--- config.mk ---
export PLATFORM = asap7
export DESIGN_NAME = encoder_prio_rr
export DESIGN_NICKNAME = d
export VERILOG_FILES = /design/src/rtl/encoder_prio_rr.sv
export SDC_FILE = /design/constraint.sdc
export NUM_CORES = 1
export LEC_CHECK = 0
export ABC_AREA = 1
export ABC_CLOCK_PERIOD_IN_PS = 390
export BUFFER_PORTS_ARGS = -buffer_cell BUFx2_ASAP7_75t_R
export CAP_MARGIN = 20
export CELL_PAD_IN_SITES_DETAIL_PLACEMENT = 1
export CELL_PAD_IN_SITES_GLOBAL_PLACEMENT = 1
export CORE_AREA = 1 1 5.1 5.3
export CORNER = WC
export DETAILED_ROUTE_END_ITERATION = 7
export DIE_AREA = 0 0 6.1 6.3
export PLACE_DENSITY_LB_ADDON = 0.1
export SLEW_MARGIN = 5
export SYNTH_ARGS = -nofsm -noshare
export SYNTH_HDL_FRONTEND = slang
export SYNTH_SLANG_ARGS = --single-unit
--- constraint.sdc ---
# times in ps, capacitances in fF
create_clock -name clk -period 390 [get_ports clk]
set_input_delay 39 -clock clk [delete_from_list [all_inputs] [get_ports clk]]
set_output_delay 39 -clock clk [all_outputs]
set_load 1 [all_outputs]
--- src/rtl/encoder_prio_rr.sv ---
// encoder_prio_rr: priority encoder with a one-deep registered output stage.
// MODE 0 grants the highest-index request. MODE 1 grants round-robin from a
// pointer that moves just below the last grant. Valid/ready handshake on both
// sides; the output register refills in the same cycle it is drained.
module encoder_prio_rr #(
   parameter  int N    = 8,
   parameter  int MODE = 0,
   localparam int W    = (N > 2) ? $clog2(N) : 1
) (
   input  logic         clk,
   input  logic         rst_n,
   input  logic [N-1:0] I,
   input  logic         I_valid,
   output logic         I_ready,
   output logic [W-1:0] y,
   output logic         v,
   output logic         y_valid,
   input  logic         y_ready
);

   localparam logic [0:0] EMPTY = 1'b0;
   localparam logic [0:0] FULL  = 1'b1;

   logic [0:0]   state;
   logic [W-1:0] grant;
   logic         any_req;
   logic         in_xfer;
   logic         out_xfer;

   assign y_valid  = (state == FULL);
   // Ready depends only on the output stage, so there is no I_valid -> I_ready path.
   assign I_ready  = !y_valid || y_ready;
   assign in_xfer  = I_valid && I_ready;
   assign out_xfer = y_valid && y_ready;
   assign any_req  = |I;

   generate
      if (MODE == 0) begin : g_fixed
         // Highest set index wins: later loop iterations override earlier ones.
         always_comb begin
            // NOTE: grant gets a default before the loop so no path leaves it
            // unassigned; otherwise a latch would be inferred.
            grant = '0;
            for (int k = 0; k < N; k++) begin
               if (I[k]) grant = W'(k);
            end
         end
      end else begin : g_rr
         logic [W-1:0] ptr;
         logic [W-1:0] idx;
         logic         found;

         // Search downward from ptr with natural W-bit wrap; first hit wins.
         always_comb begin
            grant = '0;
            found = 1'b0;
            idx   = '0;
            for (int k = 0; k < N; k++) begin
               idx = ptr - W'(k);
               if (!found && I[idx]) begin
                  grant = idx;
                  found = 1'b1;
               end
            end
         end

         // Pointer moves to one below the grant, only on an accepted non-empty input.
         always_ff @(posedge clk or negedge rst_n) begin
            if (!rst_n) begin
               ptr <= W'(N - 1);
            end else if (in_xfer && any_req) begin
               ptr <= grant - 1'b1;
            end
         end
      end
   endgenerate

   // Output stage: load on input transfer, drain on output transfer, hold on stall.
   always_ff @(posedge clk or negedge rst_n) begin
      if (!rst_n) begin
         state <= EMPTY;
         y     <= '0;
         v     <= 1'b0;
      end else if (in_xfer) begin
         // NOTE: non-blocking assignments keep every register sampling the
         // pre-edge values, so ordering between flops never matters.
         state <= FULL;
         y     <= grant;
         v     <= any_req;
      end else if (out_xfer) begin
         state <= EMPTY;
      end
   end

endmodule

==> impl_metrics.json, run 1 <==
{
  "critPathSlowestCell": "DFFASRHQNx1",
  "cts_resized": 0,
  "hold_class": "in2async",
  "ctsHoldBuffers": 1,
  "async_reset_ff_share_pct": 100,
  "critPathMaxFanout": 7,
  "fin_skew_ps": 1.47,
  "synth_top_cells_by_area": "DFFASRHQNx1, NAND2x2, NOR2x1",
  "cp-end-kind": "flop",
  "path_cells": "INVx4 > NAND2x2 > NAND2x2 > NOR2x1 > AOI22x1",
  "synth_top_area_share_pct": 40.2,
  "leakagePower_uw": 0.0626,
  "powerDensity_nw_per_um2": 4630,
  "fp.dieW_um": 6.10,
  "post-cts-setup-buffer-count": 0,
  "reg2reg_depth": 5,
  "ir_drop_uv": 1180,
  "worst_path_most_repeated_cell": "NAND2x2",
  "relSlewSlack_pct": 80.9,
  "avgViaCountPerCell": 4.15,
  "ys_ff_latch": 5,
  "worstSkewPairLatency_ps": 51,
  "worstMarginPinSlew_ps": 61.1,
  "critical_path_buf_inv_count": 1,
  "cp-startpoint": "y_valid",
  "finalHoldViolCount": 0,
  "drt_iter0_markers": 0,
  "drive_gt1_share_pct": 44.4,
  "fillers": 121,
  "syn_avg_cell_area_um2": 0.127,
  "area_delta_synth_final_pct": 56.4,
  "detail_route.wl_per_cell_um": 0.978,
  "num_io_pins": 18,
  "final_max_slew_viol_count": 0,
  "clk_pin_slew_ps": 19,
  "dieArea_um2": 38.4,
  "cts.path.max_buffers": 2,
  "critPathMaxStageDelay_ps": 102,
  "cp-endpoint": "v",
  "yosys-top-cells-count": "INVx1, DFFASRHQNx1, NOR2x1",
  "cp-start-kind": "flop",
  "cp_num_cells": 5,
  "seq_area_um2": 1.90,
  "post-route-period-util_pct": 69.3,
  "num-nets-final": 76,
  "tns_ps": 0,
  "netlist.top_cell.by_area": "DFFASRHQNx1",
  "path_class": "reg2reg",
  "final-setup-viol-count": 0,
  "clockRootBuffer": "BUFx2",
  "seq_area_frac_synth_pct": 40.2,
  "numPortBuffers": 17,
  "grt_pass1_vias": 430,
  "clock-sinks": 5,
  "globalRouteOverflowTotal": 0,
  "rows": 15,
  "yosys.cell_count.top_type": "INVx1",
  "synth_ff_type": "DFFASRHQNx1",
  "fp.dieH_um": 6.30,
  "num_vias": 386,
  "wl_um": 91,
  "htree_levels": 1,
  "crit_family": "flip-flops",
  "rsz0062_at_grt": "no",
  "cts_buffers": 3,
  "r2r_start": "y_valid",
  "fin_crit_ps": 270,
  "insertedDiodeCount": 0,
  "initial_core_util_pct": 28.7,
  "gr-usage-all-layers_pct": 3.54,
  "critical_path_arrival_ps": 289,
  "core_um2": 16.4,
  "pre_cts_ws_ps": 117,
  "drtAntennaViolNets": 0,
  "cp.required_ps": 409,
  "drc": 0,
  "grt_pass1_wl_um": 162,
  "reg2reg_setup_slack_ps": 120,
  "gp_congestion": 0.485,
  "hpwl_um": 85,
  "cts_tree": "built",
  "r2r_end": "v",
  "fmax_mhz": 3700,
  "yosysUniqueCellTypes": 14,
  "ys_warn_count": 1,
  "drtPass1Iterations": 1,
  "syn_area_um2": 4.71,
  "multi_input_area_um2": 2.27,
  "max_cap_viol_count": 0,
  "layout_setup_ws_ps": 120,
  "status": "finished clean",
  "syn_inst": 37,
  "grt_max_degree": 8
}
## cell usage in the layout, fill, tap and decap left out
cell | netlist | layout
NOR2x1 | 5 | 5
AOI21x1 | 3 | 3
OAI21x1 | 2 | 2
INVx1 | 8 | 8
INVx2 | 1 | 1
NAND2x1 | 3 | 3
AND2x4 | 1 | 1
TIEHIx1 | 1 | 5
AOI22x1 | 1 | 1
BUFx2 | 0 | 22
DFFASRHQNx1 | 5 | 5
AND3x1 | 1 | 1
NAND2x2 | 3 | 3
INVx4 | 1 | 1
AO21x1 | 2 | 2
## routing by layer
metal | vias to the layer above | track usage [%] | routed length, um
M6 | 0 | 0 | 0
M7 | - | 0 | 0
M3 | 25 | 6.02 | 41
M4 | 16 | 2.87 | 12
M1 | 156 | - | -
M5 | 0 | 2.94 | 10
M2 | 189 | 5.98 | 27
## state kept, by name (all words and copies together) (netlist names)
| signal | flops |
|---|---|
| v | 1 |
| y | 3 |
| y_valid | 1 |
## stage by stage
stage	instance area, um2	utilization (%)	hold WS (ps)	std cells	power [uW]
floorplan	4.88	-	10.8	41	17.6
global placement	7.00	42.7	36.8	88	21.5
detailed placement	7.00	42.7	36.5	88	21.6
CTS	7.36	44.9	3.03	93	34.5
global route	7.36	44.9	0.0100	93	35.7
finish	7.36	44.9	3.19	93	34.1
## logic make-up after synthesis
| group | share of synthesized area [%] |
|---|---|
| compound gates | 19.2 |
| buf+inv | 10.5 |
| flops | 40.2 |
| other cells | 0.929 |
| simple gates | 29.1 |
## worst reg2reg max path, stage by stage (launching register included)
cell	delay (ps)
DFFASRHQNx1	102
INVx4	22
NAND2x2	18
NAND2x2	36
NOR2x1	36
AOI22x1	25
## worst min-delay path by stage
stage | start | to | slack [ps] | depth (start not counted)
after floorplan | rst_n | v | 11 | 0
after global placement | rst_n | v | 37 | 1
after detailed placement | rst_n | v | 37 | 1
after CTS | rst_n | y[2] | 3 | 2
after global routing | rst_n | y[2] | 0.01 | 2
final | rst_n | y[2] | 3 | 2
## cell type report
class / instances / share of cell area [%]
multi-input cells: 21 / 30.9
inverters: 10 / 6.73
well taps: 30 / 11.9
flip-flops and latches: 5 / 25.7
clock buffers: 4 / 3.96
tie cells: 5 / 2.97
repair buffers: 18 / 17.8
## power by group
group | leakage (uW) | internal (uW) | switching, uW | total, uW
combinational | 0.0446 | 4.31 | 4.97 | 9.32
clock | 0.00377 | 7.98 | 4.64 | 12.6
sequential | 0.0142 | 11.6 | 0.563 | 12.1
total | 0.0626 | 23.9 | 10.2 | 34.1
No activity file was read; power rests on OpenSTA's default activity.
==> run 2, diff against run 1 <==
--- a/config.mk
+++ b/config.mk
@@ -6,7 +6,7 @@
 export NUM_CORES = 1
 export LEC_CHECK = 0
 export ABC_AREA = 1
-export ABC_CLOCK_PERIOD_IN_PS = 390
+export ABC_CLOCK_PERIOD_IN_PS = 280
 export BUFFER_PORTS_ARGS = -buffer_cell BUFx2_ASAP7_75t_R
 export CAP_MARGIN = 20
 export CELL_PAD_IN_SITES_DETAIL_PLACEMENT = 1
==> constraint.sdc (replaced) <==
# times in ps, capacitances in fF
create_clock -name clk -period 280 [get_ports clk]
set_input_delay 28 -clock clk [delete_from_list [all_inputs] [get_ports clk]]
set_output_delay 28 -clock clk [all_outputs]
set_load 1 [all_outputs]
==> run 2 against run 1 <==
Net effect:
- sequential share of layout area fell by 0.45 points
- worst hold slack improved by 8.0 ps
- critical endpoint is now y[1]
- clock power rose by 44%
- routed wire length fell by 1.1%
- final cell count rose by 1.1%
- critical path type unchanged
- sequential power rose by 40%
- utilization rose by 0.80 points
- clock-buffer cell count did not move
- first-iteration DRC count rose by 2
==> impl_metrics.json, run 2 (synthesized netlist as in run 1, its figures left out) <==
{
  "status": "finished clean",
  "finalHoldViolCount": 0,
  "cts_tree": "built",
  "critPathMaxFanout": 7,
  "powerDensity_nw_per_um2": 6430,
  "routed-wl-m4_um": 11,
  "pre_cts_ws_ps": 6.15,
  "numPortBuffers": 17,
  "seq_area_um2": 1.90,
  "num_vias": 380,
  "cp.required_ps": 303,
  "final_cell_mix": "BUFx2, INVx1, DFFASRHQNx1, TIEHIx1, NOR2x1",
  "relSlewSlack_pct": 78.7,
  "wl_m3_um": 41,
  "area_delta_synth_final_pct": 59.1,
  "fin_skew_ps": 1.31,
  "grt_pass1_wl_um": 164,
  "rsz0062_at_grt": "no",
  "grt_pass1_vias": 437,
  "worstSkewPairLatency_ps": 52,
  "fin_crit_ps": 267,
  "largest_register_ffs": 3,
  "min_path_cells": 2,
  "clockRootBuffer": "BUFx2",
  "initial_core_util_pct": 28.7,
  "globalRouteOverflowTotal": 0,
  "reg2reg_setup_slack_ps": 13,
  "hold_class": "in2reg",
  "gr-usage-all-layers_pct": 3.54,
  "utilization_pct": 45.7,
  "drive_gt1_share_pct": 46.9,
  "cp-startpoint": "y_valid",
  "clk_pin_slew_ps": 19,
  "hpwl_um": 83.9,
  "cp-end-kind": "flop",
  "final-setup-viol-count": 0,
  "power_uw": 48.2,
  "highest_layer": "M5",
  "tns_ps": 0,
  "final_common_cell": "BUFx2",
  "fmax_mhz": 3740,
  "post-route-period-util_pct": 95.4,
  "worstMarginPinSlew_ps": 68.2,
  "avgViaCountPerCell": 4.04,
  "reg2reg_depth": 5,
  "dieArea_um2": 38.4,
  "r2r_start": "y_valid",
  "top_register": "y",
  "r2r_end": "y[1]",
  "wl_m2_um": 28,
  "detail_route.wl_per_cell_um": 0.957,
  "fillers": 127,
  "num_io_pins": 18,
  "drtAntennaViolNets": 0,
  "drt_iter0_markers": 2,
  "clock-sinks": 5,
  "multi_input_area_um2": 2.33,
  "fp.dieW_um": 6.10,
  "cp-endpoint": "y[1]",
  "max_cap_viol_count": 0,
  "insertedDiodeCount": 0,
  "ir_drop_uv": 1360,
  "core_um2": 16.4,
  "layout_setup_ws_ps": 12.8,
  "wl_um": 90,
  "fp.dieH_um": 6.30,
  "critical_path_arrival_ps": 290,
  "path_class": "reg2reg",
  "post-cts-setup-buffer-count": 0,
  "cts.path.max_buffers": 2,
  "cts_buffers": 3,
  "cp-start-kind": "flop",
  "final_max_slew_viol_count": 0,
  "rows": 15,
  "gp_congestion": 0.485,
  "holdCritStartpoint": "I_valid",
  "drtPass1Iterations": 2,
  "drc": 0,
  "grt_max_degree": 8,
  "num-nets-final": 77,
  "htree_levels": 1,
  "leakagePower_uw": 0.0646
}
## run 2: worst min path at each step
stage                     endpoint  slack (ps)
after floorplan                  v        -0.2
after global placement           v          26
after detailed placement         v          26
after CTS                  y_valid          11
after global routing       y_valid          11
final                      y_valid          11
## run 2: area by class of cell
type	instances	area share (%)
Timing Repair Buffer	19	18.5
Inverter	10	6.61
Tie cell	5	2.92
Clock buffer	4	3.89
Tap cell	30	11.7
Sequential cell	5	25.3
Multi-Input combinational cell	21	31.1
## run 2: power by group
part,switching [uW],internal [uW]
combinational,7.02,6.15
sequential,0.771,16.1
clock,6.99,11.1
## run 2: repair_timing
item,CTS,global route
hold buffers,2,0
endpoints found under the hold margin,5,0
gates resized for setup,0,1
endpoints found under the setup margin,0,1
## run 2: per-layer routing
metal,up-vias,track usage (%)
M1,158,-
M2,185,6.09
M3,24,6.02
M4,13,3.21
M5,0,2.50
M6,0,0
M7,-,0
## run 2: through the flow
stage	cells	instance area [um2]	hold slack (ps)
final	94	7.49	11.2
after global routing	94	7.49	11.5
after CTS	94	7.44	10.8
after detailed placement	88	7.00	26.1
after global placement	88	7.00	25.8
after floorplan	41	4.88	-0.248
## run 2: worst max-delay path: stages (launching register included)
cell	delay [ps]
DFFASRHQNx1	96
INVx4	19
NAND2x2	24
NAND2x2	31
AO21x1	49
NAND2x2	17
==> run 3, diff against run 2 <==
--- a/config.mk
+++ b/config.mk
@@ -16,6 +16,7 @@
 export DETAILED_ROUTE_END_ITERATION = 7
 export DIE_AREA = 0 0 6.1 6.3
 export PLACE_DENSITY_LB_ADDON = 0.1
+export SETUP_SLACK_MARGIN = 20.0
 export SLEW_MARGIN = 5
 export SYNTH_ARGS = -nofsm -noshare
 export SYNTH_HDL_FRONTEND = slang
==> run 3 against run 2 <==
Net effect:
- worst hold slack better by 0.28 ps
- clock power is essentially flat
- clock skew up 0.13 ps
- non-clock buffer count up 2
- sequential cell count unchanged
- die area is the same
- utilization grew 1.1 points
- routed wire length is 2.2% higher
- sequential power is essentially flat
- critical endpoint unchanged
==> impl_metrics.json, run 3 (synthesized netlist as in run 1, its figures left out) <==
{
  "fin_skew_ps": 1.44,
  "core_um2": 16.4,
  "path_class": "reg2reg",
  "grt_pass1_wl_um": 163,
  "powerDensity_nw_per_um2": 6370,
  "rsz0062_at_grt": "yes",
  "drt_iter0_markers": 2,
  "critPathMaxStageDelay_ps": 98,
  "pre_cts_ws_ps": 6.13,
  "min_path_cells": 2,
  "cts.path.max_buffers": 2,
  "cp.required_ps": 303,
  "cts_buffers": 3,
  "cp-start-kind": "flop",
  "avgViaCountPerCell": 4.04,
  "initial_core_util_pct": 28.7,
  "clk_pin_slew_ps": 19,
  "status": "finished clean",
  "dieArea_um2": 38.4,
  "final_max_slew_viol_count": 0,
  "critPathSlowestCell": "DFFASRHQNx1",
  "max_cap_viol_count": 0,
  "wl_um": 92,
  "drtAntennaViolNets": 0,
  "clockRootBuffer": "BUFx2",
  "fp.dieW_um": 6.10,
  "fin_crit_ps": 261,
  "largest_register_ffs": 3,
  "drtPass1Iterations": 2,
  "insertedDiodeCount": 0,
  "relSlewSlack_pct": 82.2,
  "post-route-period-util_pct": 93.3,
  "numPortBuffers": 17,
  "finalHoldViolCount": 0,
  "grt_pass1_vias": 448,
  "routed-wl-m4_um": 11,
  "drc": 0,
  "num-nets-final": 79,
  "hold_class": "in2reg",
  "grt_max_degree": 7,
  "ir_drop_uv": 1360,
  "cts_tree": "built",
  "rows": 15,
  "path_cells": "INVx4 > NAND2x2 > NAND2x2 > AO21x1 > NAND2x2",
  "hpwl_um": 84,
  "num_io_pins": 18,
  "final-setup-viol-count": 0,
  "highest_layer": "M5",
  "fmax_mhz": 3830,
  "top_register": "y",
  "htree_levels": 1,
  "reg2reg_depth": 5,
  "final_common_cell": "BUFx2",
  "cp-end-kind": "flop",
  "leakagePower_uw": 0.0674,
  "holdCritStartpoint": "I_valid",
  "drive_gt1_share_pct": 48.5,
  "layout_setup_ws_ps": 18.9,
  "gr-usage-all-layers_pct": 3.54,
  "critical_path_arrival_ps": 284,
  "r2r_start": "y_valid",
  "final_cell_mix": "BUFx2, INVx1, DFFASRHQNx1, TIEHIx1, NOR2x1",
  "wl_m2_um": 29,
  "critPathMaxFanout": 6,
  "gp_congestion": 0.485,
  "worstSkewPairLatency_ps": 52,
  "fp.dieH_um": 6.30,
  "clock-sinks": 5,
  "num_vias": 388,
  "worst_path_most_repeated_cell": "NAND2x2",
  "tns_ps": 0,
  "cp-startpoint": "y_valid",
  "worstMarginPinSlew_ps": 56.9,
  "wl_m3_um": 42,
  "detail_route.wl_per_cell_um": 0.958,
  "globalRouteOverflowTotal": 0,
  "area_delta_synth_final_pct": 62.9
}
-- run 3: cell count changes in the layout (fill, tap and decap cells not counted) --
| cell | delta |
|---|---|
| BUFx3 | +2 |
-- run 3: area by class of cell --
class                   instances  area, um2
fillers                       133       8.73
multi-input cells              21       2.33
repair buffers                 21       1.56
inverters                      10      0.496
flip-flops and latches          5       1.90
tie cells                       5      0.219
clock buffers                   4      0.292
well taps                      30      0.875
-- run 3: where the power goes --
group	internal, uW	total (uW)	switching (uW)
combinational	6.68	13.9	7.15
sequential	16.1	16.9	0.788
clock	11.1	18.1	6.95
-- run 3: through the flow --
stage	hold WS [ps]	util (%)	power [uW]	instance area [um2]	instances
after floorplan	-0.248	-	24.6	4.88	41
after global placement	25.8	42.7	30.0	7.00	88
after detailed placement	26.1	42.7	30.1	7.00	88
after CTS	9.86	46.1	48.8	7.57	95
after global routing	11.5	46.8	50.6	7.67	96
final	11.5	46.8	48.9	7.67	96
-- run 3: worst paths after layout --
| path | endpoint | slack [ps] |
|---|---|---|
| max | y[1] | 19 |
| min | y_valid | 12 |
| max reg2reg | y[1] | 19 |
| min reg2reg | v | 82 |
| max in group asynchronous | y_valid | 249 |
| min in group asynchronous | v | 14 |
-- run 3: routing by layer --
layer,global-route usage [%],vias up
M1,-,162
M4,3.21,13
M5,2.72,0
M3,5.94,25
M2,5.99,188
M6,0,0
M7,0,-
-- run 3: critical path: cells and delay by family (launching register included) --
family / cells / cell delay, ps
compound gates: 1 / 47
buf+inv: 1 / 19
flops: 1 / 98
simple gates: 3 / 66
-- run 3: what timing repair did --
item,in CTS,in global routing
pin swaps,2,4
setup buffers,1,1
resized for setup,1,1
endpoints found under the setup margin,3,5
hold buffers,2,0
hold endpoints to repair,5,0
